`src/rtl/prio_arb_lock_mux.sv`:
```
// Registered LSB-first fixed-priority arbiter that locks the grant for a whole
// multi-beat transaction and steers the owner's beats onto one valid/ready channel.
module prio_arb_lock_mux #(
    parameter int SIZE    = 4,
    parameter int DATA_W  = 32,
    parameter int ID_W    = $clog2(SIZE),
    parameter int TIMEOUT = 16
) (
    input  logic                   clk,
    input  logic                   rst,
    input  logic [SIZE-1:0]        req,
    input  logic [SIZE*DATA_W-1:0] req_data,
    input  logic [SIZE-1:0]        req_last,
    output logic [SIZE-1:0]        req_ready,
    output logic                   out_valid,
    input  logic                   out_ready,
    output logic [DATA_W-1:0]      out_data,
    output logic                   out_last,
    output logic [ID_W-1:0]        out_id,
    output logic [SIZE-1:0]        gnt,
    output logic                   busy,
    output logic                   abort
);

    localparam int CNT_W = $clog2(TIMEOUT + 1);

    typedef enum logic {
        IDLE,
        BUSY
    } state_t;

    state_t            state, state_next;
    logic [SIZE-1:0]   gnt_next;
    logic [ID_W-1:0]   owner, owner_next, pick;
    logic [CNT_W-1:0]  idle_cnt, cnt_next;
    logic              abort_next;
    logic              any_req;
    logic              owner_req;
    logic              owner_last;
    logic [DATA_W-1:0] data_arr [SIZE];

    for (genvar g = 0; g < SIZE; g++) begin : g_unpack
        assign data_arr[g] = req_data[g*DATA_W +: DATA_W];
    end

    // Descending scan so the lowest set index is the one left standing.
    always_comb begin
        pick    = '0;
        any_req = |req;
        for (int i = SIZE - 1; i >= 0; i--) begin
            if (req[i]) pick = ID_W'(i);
        end
    end

    assign owner_req  = req[owner];
    assign owner_last = req_last[owner];

    assign busy      = (state == BUSY);
    assign out_valid = busy & owner_req;
    assign out_last  = busy & owner_last;
    assign out_data  = data_arr[owner];
    assign out_id    = owner;
    // gnt is zero in IDLE, so this also blocks every ready outside BUSY.
    assign req_ready = gnt & {SIZE{out_ready}};

    always_comb begin
        // NOTE: every combinational output gets a default first so no path infers a latch.
        state_next = state;
        gnt_next   = gnt;
        owner_next = owner;
        cnt_next   = idle_cnt;
        abort_next = 1'b0;
        case (state)
            IDLE: begin
                if (any_req) begin
                    state_next = BUSY;
                    gnt_next   = SIZE'(1) << pick;
                    owner_next = pick;
                    cnt_next   = '0;
                end
            end
            BUSY: begin
                if (owner_req) begin
                    cnt_next = '0;
                    if (out_ready && owner_last) begin
                        state_next = IDLE;
                        gnt_next   = '0;
                    end
                end else if (idle_cnt == CNT_W'(TIMEOUT - 1)) begin
                    state_next = IDLE;
                    gnt_next   = '0;
                    cnt_next   = '0;
                    abort_next = 1'b1;
                end else begin
                    cnt_next = idle_cnt + CNT_W'(1);
                end
            end
            default: state_next = IDLE;
        endcase
    end

    // NOTE: sequential state uses non-blocking assignments only, so every flop samples pre-edge values.
    always_ff @(posedge clk) begin
        if (rst) begin
            state    <= IDLE;
            gnt      <= '0;
            owner    <= '0;
            idle_cnt <= '0;
            abort    <= 1'b0;
        end else begin
            state    <= state_next;
            gnt      <= gnt_next;
            owner    <= owner_next;
            idle_cnt <= cnt_next;
            abort    <= abort_next;
        end
    end

endmodule

```
`config.mk`:
```
export PLATFORM = ihp-sg13g2
export DESIGN_NAME = prio_arb_lock_mux
export DESIGN_NICKNAME = d
export VERILOG_FILES = /design/src/rtl/prio_arb_lock_mux.sv
export SDC_FILE = /design/constraint.sdc
export NUM_CORES = 1
export LEC_CHECK = 0
export BUFFER_PORTS_ARGS = -buffer_cell sg13g2_buf_2
export CORE_MARGIN = 20
export CORE_UTILIZATION = 34
export CTS_CLUSTER_SIZE = 6
export DETAILED_ROUTE_END_ITERATION = 7
export PLACE_DENSITY = 0.81
export SLEW_MARGIN = 20
export SYNTH_ARGS = -nofsm -noshare
export SYNTH_HDL_FRONTEND = slang
export SYNTH_SLANG_ARGS = --single-unit
```
`constraint.sdc`:
```
create_clock -name clk -period 1 [get_ports clk]
set_input_delay 0.05 -clock clk [delete_from_list [all_inputs] [get_ports clk]]
set_output_delay 0.05 -clock clk [all_outputs]
set_load 0.005 [all_outputs]
```
Yosys cells after proc, flatten, opt, wreduce, memory -nomap -nowiden
Index checks and enable logic that the tools add are counted.

Register bits: 13. Bits of input ports: 139. Word-level logic and storage cells: 49.

$lt $le $gt $ge: 2. Mux-type cells: 26. $add $sub $neg: 1. Shift-type cells: 1. Equality and inequality tests: 4. Bitwise gates (word level): 5. Reduce and logical (&&, ||, !) cells: 5.

Operators with widths (count): $bmux W32 S2 (1); $mux W32 (2); $mux W4 (4); $mux W5 (3); $pmux W5 S2 (1); $mux W2 (4); $pmux W4 S2 (1); $mux W1 (7); $add A5 B1 Y5 const B (1); $eq A5 B4 Y1 const B (1); $and A4 B4 Y4 (1); $bmux W1 S2 (2); $reduce_or A4 Y1 (1); $shl A1 B2 Y4 const A (1); $ge A3 B3 Y1 const B (1); $lt A2 B3 Y1 const B (1); $ne A3 B1 Y1 const B (1); $ne A3 B2 Y1 const B (1); $not A2 Y3 (1); $reduce_and A3 Y1 (1); $reduce_or A3 Y1 (1); $and A1 B1 Y1 (2); $ne A2 B2 Y1 const B (1); $pmux W1 S2 (1); other kinds (3) (3).

Logic depth before layout (Yosys ltp)
Gate-level depths: netlist of run 1.

Word-level depth: 7. Mapped depth: 6. Depth with buffers taken out: 4.

Worst setup path after synthesis of run 1
Ideal clock, no wire load.

Kind: reg-to-reg. From: register owner[0], in the netlist out_id[0]. To: register gnt[0]. Clock period less this slack: 1.019 ns. Stages on the path, launching flop included: 6. Path slack: -0.019 ns. Data required time: 0.872 ns. Path buffers: 1. Data arrival time: 0.890 ns. Path through: dfrbpq_1 buf_8 mux4_1 and3_1 or3_1 o21ai_1.

Longest elaborated chain between the ends: 5.

Ends and longest elaborated chain: from (decl) (line 34) `logic [ID_W-1:0] owner, owner_next, pick;`; from (signal assigned) (line 113) `owner <= owner_next;`; $bmux W1 S2 (line 56) `assign owner_last = req_last[owner];`; $mux W1 (not written as such) (line 56); $logic_and A1 B1 Y1 (line 85) `if (out_ready && owner_last) begin`; $ne A3 B2 Y1 (no line); $reduce_and A3 Y1 (no line); to (signal assigned) (line 112) `gnt <= gnt_next;`; to (decl) (line 20) `output logic [SIZE-1:0] gnt,`.

Several ways; a longest one is shown, not always the timed one. The select of a mux whose other input is x is not followed. A chain may end at the register's enable or synchronous reset.

Worst setup path in the final report of run 1
From: register owner[0], in the netlist out_id[0]. To: output port out_data[29].

Longest elaborated chain between the ends: 4.

Ends and longest elaborated chain: $not A2 Y3 (not written as such) (line 61) `assign out_data = data_arr[owner];`; $bmux W32 S2 (line 61); $mux W32 (not written as such) (2 in a row) (line 61); to (decl) (line 17) `output logic [DATA_W-1:0] out_data,`.

Every way passes these cells. The select of a mux whose other input is x is not followed.

==> results by group, run 1 <==
Outcome
  • Status: finished, violations left
  • Failing checks: setup timing

Cells and area
  • Area grow syn2layout: 81.7%
  • Share of layout cells above drive strength 1: 61.4%
  • Final #Nets: 485
  • Final instance area: 4800 sq um
  • Final core occ: 65.7%
  • Ant. Diodes: 0

Clocking
  • TritonCTS clock tree: built
  • Clock slew at reported path FFs: 0.05 ns
  • # clock sinks: 13
  • Total CTS buffers: 3
  • CTS H-tree lvls: 1
  • CTS Hold Bufs: 0
  • Clk root buf: buf_4
  • CTS Buffer Depth: 2
  • Insertion delay to the later sink of the worst-skew pair: 0.17 ns

STA
  • Final-report hold violation count: 0
  • Least-Margin Pin Slew: 0.256 ns
  • Post-layout min period: 1.08 ns
  • Final Slew Violations: 0
  • Setup Skew: 0.00752 ns
  • Fin crit share: 108%
  • Worst slew margin: 89.8%
  • Unrepaired setup endpoints after global routing: yes
  • Fmax: 0.924 GHz
  • Setup violations, final: 41
  • Pins over their fanout limit: 0
  • Post-route setup slack: -0.0828 ns
  • Final TNS setup: -2.56 ns

Drt
  • Antenna Nets Post-Route: 0
  • Via count: 1,793
  • # DRC: 0
  • Final wirelength: 11.6 mm
  • Wire per inst: 33.7 um
  • First drt pass iteration count: 4
  • DRT iter0 DRCs: 82
  • Vias/cell: 5.20

Synthesis
  • Synthesized area per cell: 21.0 sq um
  • Synth cell types: 24
  • Most numerous cell in the Yosys netlist: mux4_1
  • Top cells by area, synth: mux4_1 49%, dfrbpq_1 24%, o21ai_1 4.1%, nor2_1 3.3%, and2_1 2.7%
  • Mapped cell area: 2640 sq um
  • Area leader, netlist: mux4_1
  • Ys Warns: 1
  • Synth top cells by count: 34 x mux4_1, 13 x dfrbpq_1, 12 x nor2_1, 12 x o21ai_1, 9 x inv_1
  • Share of the synthesized area in the top cell type: 49.0%
  • Ys flop type: dfrbpq_1
  • Mapped Cells: 126
  • Seq/Total Area, Yosys: 24.1%
  • Yosys reg bits: 13

Placement
  • Placed inst area: 4480 sq um
  • DP Wirelength: 10.4 mm
  • RePlAce Congestion: 0.556
  • Port Buffers: 184
  • Dpl ws: -0.0182 ns

Global routing
  • Overflow after GRT: 0
  • Total track usage: 8.92%
  • First-pass GRT wire length: 15.4 mm
  • Vias in the first global route: 1,824
  • Largest net degree at the start of global routing: 9
  • Initial antenna violation count: 0

Worst setup path
  • Crit end category: primary output
  • Crit Path Category: reg2out
  • Critical Path RT: 0.95 ns
  • Critical Path AT: 1.03 ns
  • Startpoint Class: flip-flop
  • Max Fanout on Critical Path: 5

Floorplan
  • Die ar.: 16,400 sq um
  • Die Wd: 128 um
  • Die Ht: 128 um
  • Num rows: 22
  • Core area: 7300 sq um
  • Tap Count: 0
  • IO Pins: 185
  • Initial Util: 36.2%

Worst hold path
  • HP Class: in2reg

Flow run
  • Max_cap viols: 0

Pwr
  • Pleak: 0.198 uW
  • Total Power: 2120 uW
  • Peak VDD IR: 4740 uV
  • P per Cell Area: 442 nW/um^2
==> metrics by stage <==
step	hold slack, ns	std cells
final	0.0232	345
after global routing	0.0226	345
after detailed placement	0.206	330
after CTS	0.0201	342
after floorplan	0.106	138
after global placement	0.205	330
==> flip-flops by register name, indices dropped and copies added (netlist names) <==
signal / count
idle_cnt: 5
out_id: 2
gnt: 4
busy: 1
abort: 1
==> metal layers <==
layer	track usage (%)	wire, um
Metal2	22.9	6250
Metal3	13.9	5290
Metal4	0	83
Metal5	0	0
==> cells in the final DEF, fill, tap and decap left out, drive strengths merged, types with 2 or more instances in the layout <==
cell and instances:
buf 216, mux4 34, tiehi 13, dfrbpq 13, o21ai 12, nor2 12, inv 10, and2 8
a21oi 6, nor4 3, nand2 3, or3 3, nand2b 2, a21o 2
==> cells by family after synthesis <==
kind of cell    share of synthesized area (%)
compound gates                           7.55
other cells                             0.275
simple gates                             12.2
xor+xnor                                0.549
buf+inv                                  5.56
mux                                      49.7
flops                                    24.1
==> where the power goes <==
part | total (uW) | switching (uW) | internal, uW
combinational | 1140 | 396 | 744
sequential | 764 | 21.1 | 742
clock | 217 | 103 | 114
total | 2120 | 520 | 1600
==> timing repair <==
action / 4_1_cts / 5_1_grt
setup endpoints to repair: 41 / 43
pin swaps: 4 / 2
resized for setup: 16 / 12
cloned: 0 / 0
setup buffers: 8 / 3
==> final timing paths <==
path	cells past startpoint	to	startpoint	slack [ns]
worst max-delay path	6	out_data[29]	out_id[0]	-0.08
worst min-delay path	2	idle_cnt[0]	rst	0.02
worst max register to register	6	idle_cnt[3]	out_id[0]	-0.07
worst min register to register	2	idle_cnt[4]	idle_cnt[4]	0.29
==> layout make-up <==
class | instances | area (sq um)
fillers | 363 | 2510
repair buffers | 213 | 2100
multi-input cells | 93 | 1860
flip-flops and latches | 13 | 640
tie cells | 13 | 94.3
inverters | 9 | 49.0
clock buffers | 3 | 43.5
clock inverters | 1 | 5.44
==> critical path: stages, from the launching register on <==
cell and delay [ns]:
dfrbpq_2 0.21, buf_1 0.09, buf_8 0.08, buf_8 0.08
buf_2 0.10, mux4_1 0.22, buf_2 0.09
Note: power is estimated with default switching activity, not from simulation.
==> inputs of run 2 (changes only) <==
Settings changed: CTS_BUF_LIST from default to sg13g2_buf_16, SLEW_MARGIN 20 to 0, TNS_END_PERCENT from default to 20.
==> run 2 against run 1 <==
The flow still finishes with violations (setup timing). Die area stayed put. Setup slack gained 0.039 ns. First-iteration DRC count down 22%. Hold slack gained 0.058 ns. Core utilization increased by 0.67 points. Design area grew 1.0%. Sequential power rose by 0.7%. Sequential cell count unchanged. Largest cell class unchanged. Largest power group unchanged.
==> results by group, run 2 (synthesis gave the netlist of run 1 again) <==
Outcome
  • Status: finished, violations left
  • Failing checks: setup timing

Global routing
  • Vias in the first global route: 1,808 (-0.88%)
  • Initial antenna violation count: 0 (unchanged)
  • First-pass GRT wire length: 15.0 mm (-2.3%)
  • Largest net degree at the start of global routing: 9 (unchanged)
  • Overflow after GRT: 0 (unchanged)
  • Total track usage: 8.76% (-0.16 points)

Clocking
  • Total CTS buffers: 3 (unchanged)
  • Clock slew at reported path FFs: 0.02 ns (-0.03 ns)
  • Clk root buf: buf_16
  • # clock sinks: 13 (unchanged)
  • CTS Buffer Depth: 2 (unchanged)
  • CTS H-tree lvls: 1 (unchanged)
  • Insertion delay to the later sink of the worst-skew pair: 0.12 ns (-0.05 ns)
  • CTS Hold Bufs: 0 (unchanged)
  • TritonCTS clock tree: built

Worst setup path
  • Startpoint Class: flip-flop
  • Cell type of the slowest stage on the worst timing path: mux4_1
  • Critical Path AT: 1.05 ns (+0.02 ns)
  • Critical Path RT: 1.00 ns (+0.05 ns)
  • Delay-heaviest family, CP: multiplexers
  • Crit end category: flip-flop
  • Max Fanout on Critical Path: 4 (-1)
  • Max stage delay on crit path: 0.27 ns (+0.05 ns)
  • R2R Path Start: out_id[0]
  • Crit Path Category: reg2reg
  • CP Launch Point: out_id[0]
  • Crit path buffers/inverters: 2 (-3)
  • CP cell instances: mux4_1 > buf_2 > nand2b_1 > buf_1 > mux2_1 > nor2_1

Pwr
  • P per Cell Area: 510 nW/um^2 (+16%)
  • Peak VDD IR: 3300 uV (-30%)
  • Total Power: 2470 uW (+17%)
  • Pleak: 0.199 uW (+0.11%)

Cells and area
  • Fin cells: 337 (-2.3%)
  • Area grow syn2layout: 83.5%
  • Final #Nets: 477 (-1.6%)
  • Ant. Diodes: 0 (unchanged)
  • Share of layout cells above drive strength 1: 60.5% (-0.92 points)
  • Most common cell after layout, fill and taps aside: buf_2
  • Final instance area: 4850 sq um (+1.0%)
  • Most frequent cells in the layout: 189 x buf_2, 34 x mux4_1, 13 x tiehi
  • Largest register by flop count: idle_cnt
  • Max FFs per register: 5 (unchanged)
  • Sequential cell area: 639 sq um (-0.28%)
  • Area of the multi-input gates: 1860 sq um (unchanged)
  • Fillers: 357 (-1.7%)

STA
  • Final Slew Violations: 0 (unchanged)
  • Post-layout min period: 1.04 ns (-0.0392 ns)
  • Unrepaired setup endpoints after global routing: yes
  • Fin crit share: 104% (-3.9 points)
  • Setup violations, final: 9 (-78%)
  • Fmax: 0.958 GHz (+3.8%)
  • Final TNS setup: -0.246 ns (+2.31 ns)
  • Final-report hold violation count: 0 (unchanged)
  • Post-route setup slack: -0.0436 ns (+0.0392 ns)
  • Worst slew margin: 89.7% (about the same)
  • Pins over their fanout limit: 0 (unchanged)
  • Least-Margin Pin Slew: 0.257 ns (+0.00111 ns)
  • Setup Skew: 0.00193 ns (-0.00559 ns)

Drt
  • # DRC: 0 (unchanged)
  • DRT iter0 DRCs: 64 (-22%)
  • First drt pass iteration count: 4 (unchanged)
  • Via count: 1,740 (-3.0%)
  • Wire per inst: 34.1 um (+1.1%)
  • Antenna Nets Post-Route: 0 (unchanged)
  • Vias/cell: 5.16 (-0.65%)
  • Metal2 Wirelength: 6.12 mm (-2.1%)
  • Wire length on Metal4: 86 um (+3.6%)
  • Final wirelength: 11.5 mm (-1.3%)
  • Metal3 wire len: 5.27 mm (-0.40%)

Floorplan
  • Die Ht: 128 um (unchanged)
  • Die Wd: 128 um (unchanged)
  • Initial Util: 36.2% (unchanged)
  • Die ar.: 16,400 sq um (unchanged)
  • Num rows: 22 (unchanged)
  • Core area: 7300 sq um (unchanged)
  • Tap Count: 0 (unchanged)
  • IO Pins: 185 (unchanged)

Worst hold path
  • HP Class: in2reg
  • Min-delay src: rst

Placement
  • Placed inst area: 4480 sq um (unchanged)
  • Port Buffers: 184 (unchanged)
  • DP Wirelength: 10.4 mm (unchanged)
  • Placed instance count: 330 (unchanged)
  • RePlAce Congestion: 0.556 (unchanged)

Flow run
  • Max_cap viols: 0 (unchanged)
==> run 2: final timing paths <==
check | to | slack, ns | depth (start not counted)
worst max-delay path | idle_cnt[0] | -0.04 | 6
worst min-delay path | idle_cnt[0] | 0.08 | 2
worst max register to register | idle_cnt[0] | -0.04 | 6
worst min register to register | idle_cnt[4] | 0.28 | 2
==> run 2: cell type report <==
cell class              count  area share [%]
flip-flops and latches     13            13.2
clock inverters             1           0.112
multi-input cells          93            38.4
tie cells                  13            1.95
inverters                   9            1.01
clock buffers               3            2.81
repair buffers            205            42.5
==> run 2: metal layers <==
layer / global-route usage (%) / vias to the layer above / part of all wire (%)
Metal5: 0 / - / 0
Metal4: 0 / 0 / 0.75
Metal3: 13.9 / 21 / 46
Metal2: 22.1 / 764 / 53
Metal1: - / 955 / -
==> run 2: repair_timing <==
action | CTS | global route
setup endpoints to repair | 38 | 40
setup buffers | 0 | 3
resized for setup | 10 | 13
pin swaps | 3 | 1
==> run 2: worst register-to-register path, delay by kind of cell (launching register included) <==
family,cells,stage delay (ns)
muxes,2,0.39
buffers and inverters,2,0.17
and+or+nand+nor,2,0.14
DFF,1,0.22
==> run 2: per-stage QoR <==
stage	hold slack, ns	util (%)	setup slack (ns)
finish	0.0815	66.4	-0.0436
global route	0.0855	66.4	-0.109
CTS	0.0804	64.2	-0.0763
detailed placement	0.206	61.4	-0.0182
global placement	0.205	61.4	-0.000338
floorplan	0.106	-	0.000168
==> run 2: power by group <==
group          total [uW]  internal [uW]  switching, uW
clock                 581            439            141
combinational        1120            739            386
sequential            769            746           23.4
==> inputs of run 3 (changes only) <==
Settings changed: CELL_PAD_IN_SITES_DETAIL_PLACEMENT from default to 1, CELL_PAD_IN_SITES_GLOBAL_PLACEMENT from default to 1, CORE_UTILIZATION 34 to 24.
==> run 3 against run 2 <==
The flow still finishes with violations (setup timing). Cell count is 0.89% lower. Core utilization decreased by 22 points. Sequential power hardly changed. Die area grew 28%. Non-clock buffer count is 3 lower. Wire length is 6.7% higher. Fmax increased by 0.12%. Setup slack improved by 0.0012 ns. Via count is 1.1% higher. Largest cell class unchanged.
==> results by group, run 3 (synthesis gave the netlist of run 1 again) <==
Global routing
  • Total track usage: 7.70% (-1.1 points)
  • Vias in the first global route: 1,917 (+6.0%)
  • First-pass GRT wire length: 17.1 mm (+14%)
  • Initial antenna violation count: 0 (unchanged)
  • Overflow after GRT: 0 (unchanged)
  • Largest net degree at the start of global routing: 9 (unchanged)

STA
  • Least-Margin Pin Slew: 0.267 ns (+0.00944 ns)
  • Fin crit share: 104% (-0.12 points)
  • Fmax: 0.959 GHz (+0.12%)
  • Pins over their fanout limit: 0 (unchanged)
  • Worst slew margin: 89.4% (-0.38 points)
  • Final-report hold violation count: 0 (unchanged)
  • Unrepaired setup endpoints after global routing: yes
  • Setup violations, final: 13 (+4)
  • Final TNS setup: -0.406 ns (-0.160 ns)
  • Post-route setup slack: -0.0423 ns (+0.00121 ns)
  • Post-layout min period: 1.04 ns (-0.00121 ns)
  • Final Slew Violations: 0 (unchanged)
  • Setup Skew: 0.000903 ns (-0.00103 ns)

Worst setup path
  • Crit Path Category: reg2reg
  • R2R setup slack: -0.04 ns (about the same)
  • Max stage delay on crit path: 0.27 ns (about the same)
  • Max Fanout on Critical Path: 5 (+1)
  • Startpoint Class: flip-flop
  • Critical Path RT: 0.99 ns (about the same)
  • Cell type of the slowest stage on the worst timing path: mux4_1
  • Reg-to-Reg End: gnt[1]
  • Crit end category: flip-flop
  • R2R Path Start: out_id[0]
  • Worst reg2reg path depth: 4 (-2)
  • Critical Path AT: 1.03 ns (-0.02 ns)
  • CP cell instances: mux4_1 > and3_1 > or3_1 > o21ai_1

Pwr
  • Pleak: 0.374 uW (+88%)
  • Peak VDD IR: 9020 uV (+170%)
  • Total Power: 2460 uW (-0.69%)
  • P per Cell Area: 517 nW/um^2 (+1.2%)

Cells and area
  • Largest register by flop count: idle_cnt
  • Final instance area: 4760 sq um (-1.9%)
  • Ant. Diodes: 0 (unchanged)
  • Area grow syn2layout: 80.1%
  • Most frequent cells in the layout: 188 x buf_2, 34 x mux4_1, 13 x tiehi
  • Final #Nets: 474 (-0.63%)
  • Share of layout cells above drive strength 1: 60.5% (about the same)
  • Most common cell after layout, fill and taps aside: buf_2
  • Max FFs per register: 5 (unchanged)

Clocking
  • CTS Buffer Depth: 2 (unchanged)
  • # clock sinks: 13 (unchanged)
  • CTS H-tree lvls: 1 (unchanged)
  • Insertion delay to the later sink of the worst-skew pair: 0.12 ns (about the same)
  • CTS Hold Bufs: 0 (unchanged)
  • TritonCTS clock tree: built
  • Total CTS buffers: 3 (unchanged)
  • Clock slew at reported path FFs: 0.02 ns (about the same)
  • Clk root buf: buf_16

Floorplan
  • Die Ht: 145 um (+13%)
  • Num rows: 27 (+23%)
  • Core area: 10,700 sq um (+46%)
  • Tap Count: 0 (unchanged)
  • Die Wd: 145 um (+13%)
  • Die ar.: 21,000 sq um (+28%)
  • IO Pins: 185 (unchanged)
  • Initial Util: 24.7% (-11 points)

Drt
  • Final wirelength: 12.3 mm (+6.7%)
  • Antenna Nets Post-Route: 0 (unchanged)
  • DRT iter0 DRCs: 57 (-11%)
  • Vias/cell: 5.27 (+2.0%)
  • Wire per inst: 36.7 um (+7.7%)
  • Metal2 Wirelength: 6.27 mm (+2.4%)
  • First drt pass iteration count: 4 (unchanged)
  • Wire length on Metal4: 38 um (-56%)
  • Via count: 1,759 (+1.1%)
  • # DRC: 0 (unchanged)
  • Metal3 wire len: 5.95 mm (+13%)

Worst hold path
  • Min-delay src: rst
  • Hold path cells: 2 (unchanged)
  • Hold path endpoint: idle_cnt[0]
  • HP Class: in2reg

Placement
  • DP Wirelength: 11.1 mm (+6.8%)
  • RePlAce Congestion: 0.675 (+22%)
  • Placed inst area: 4450 sq um (-0.69%)
  • Port Buffers: 184 (unchanged)

Flow run
  • Max_cap viols: 0 (unchanged)

Outcome
  • Failing checks: setup timing
  • Status: finished, violations left
[run 3: what timing repair did]
action | 4_1_cts | 5_1_grt
endpoints found under the setup margin | 36 | 29
resized for setup | 14 | 5
pin swaps | 3 | 2
setup buffers | 2 | 1
[run 3: critical path: cells and delay by family, from the launching register on]
kind	cells	cell delay, ns
flip-flops	1	0.22
AND/OR/NAND/NOR	2	0.31
multiplexers	1	0.27
AO/OA/AOI/OAI	1	0.11
[run 3: cell type report]
| class | instances | area (sq um) |
|---|---|---|
| Clock buffer | 3 | 136 |
| Clock inverter | 1 | 5.44 |
| Fill cell | 771 | 5920 |
| Inverter | 9 | 49.0 |
| Multi-Input combinational cell | 93 | 1860 |
| Sequential cell | 13 | 639 |
| Tie cell | 13 | 94.3 |
| Timing Repair Buffer | 202 | 1980 |
[run 3: metrics by stage]
step,instances,hold WS (ns),util (%),setup WS (ns)
finish,334,0.0832,44.5,-0.0423
global route,334,0.0856,44.5,-0.101
CTS,333,0.0770,44.1,-0.0504
detailed placement,327,0.214,41.7,-0.0310
global placement,327,0.205,41.7,-0.00110
floorplan,138,0.106,-,0.000168
[run 3: worst max path at each step]
stage	start	to	slack (ns)	depth (start not counted)
after floorplan	out_id[0]	gnt[0]	0.0002	5
after global placement	out_id[0]	gnt[0]	-0.001	4
after detailed placement	out_id[0]	gnt[1]	-0.03	4
after CTS	out_id[0]	gnt[1]	-0.05	4
after global routing	out_id[0]	gnt[1]	-0.10	4
final	out_id[0]	gnt[1]	-0.04	4
[run 3: layer usage]
layer | global-route usage, % | vias up | share of wire [%]
Metal1 | - | 949 | -
Metal2 | 18.5 | 794 | 51
Metal3 | 12.9 | 16 | 49
Metal4 | 0 | 0 | 0.31
Metal5 | 0 | - | 0
[run 3: where the power goes]
part	internal, uW	switching (uW)
combinational	709	382
clock	440	158
sequential	746	23.5
total	1890	563
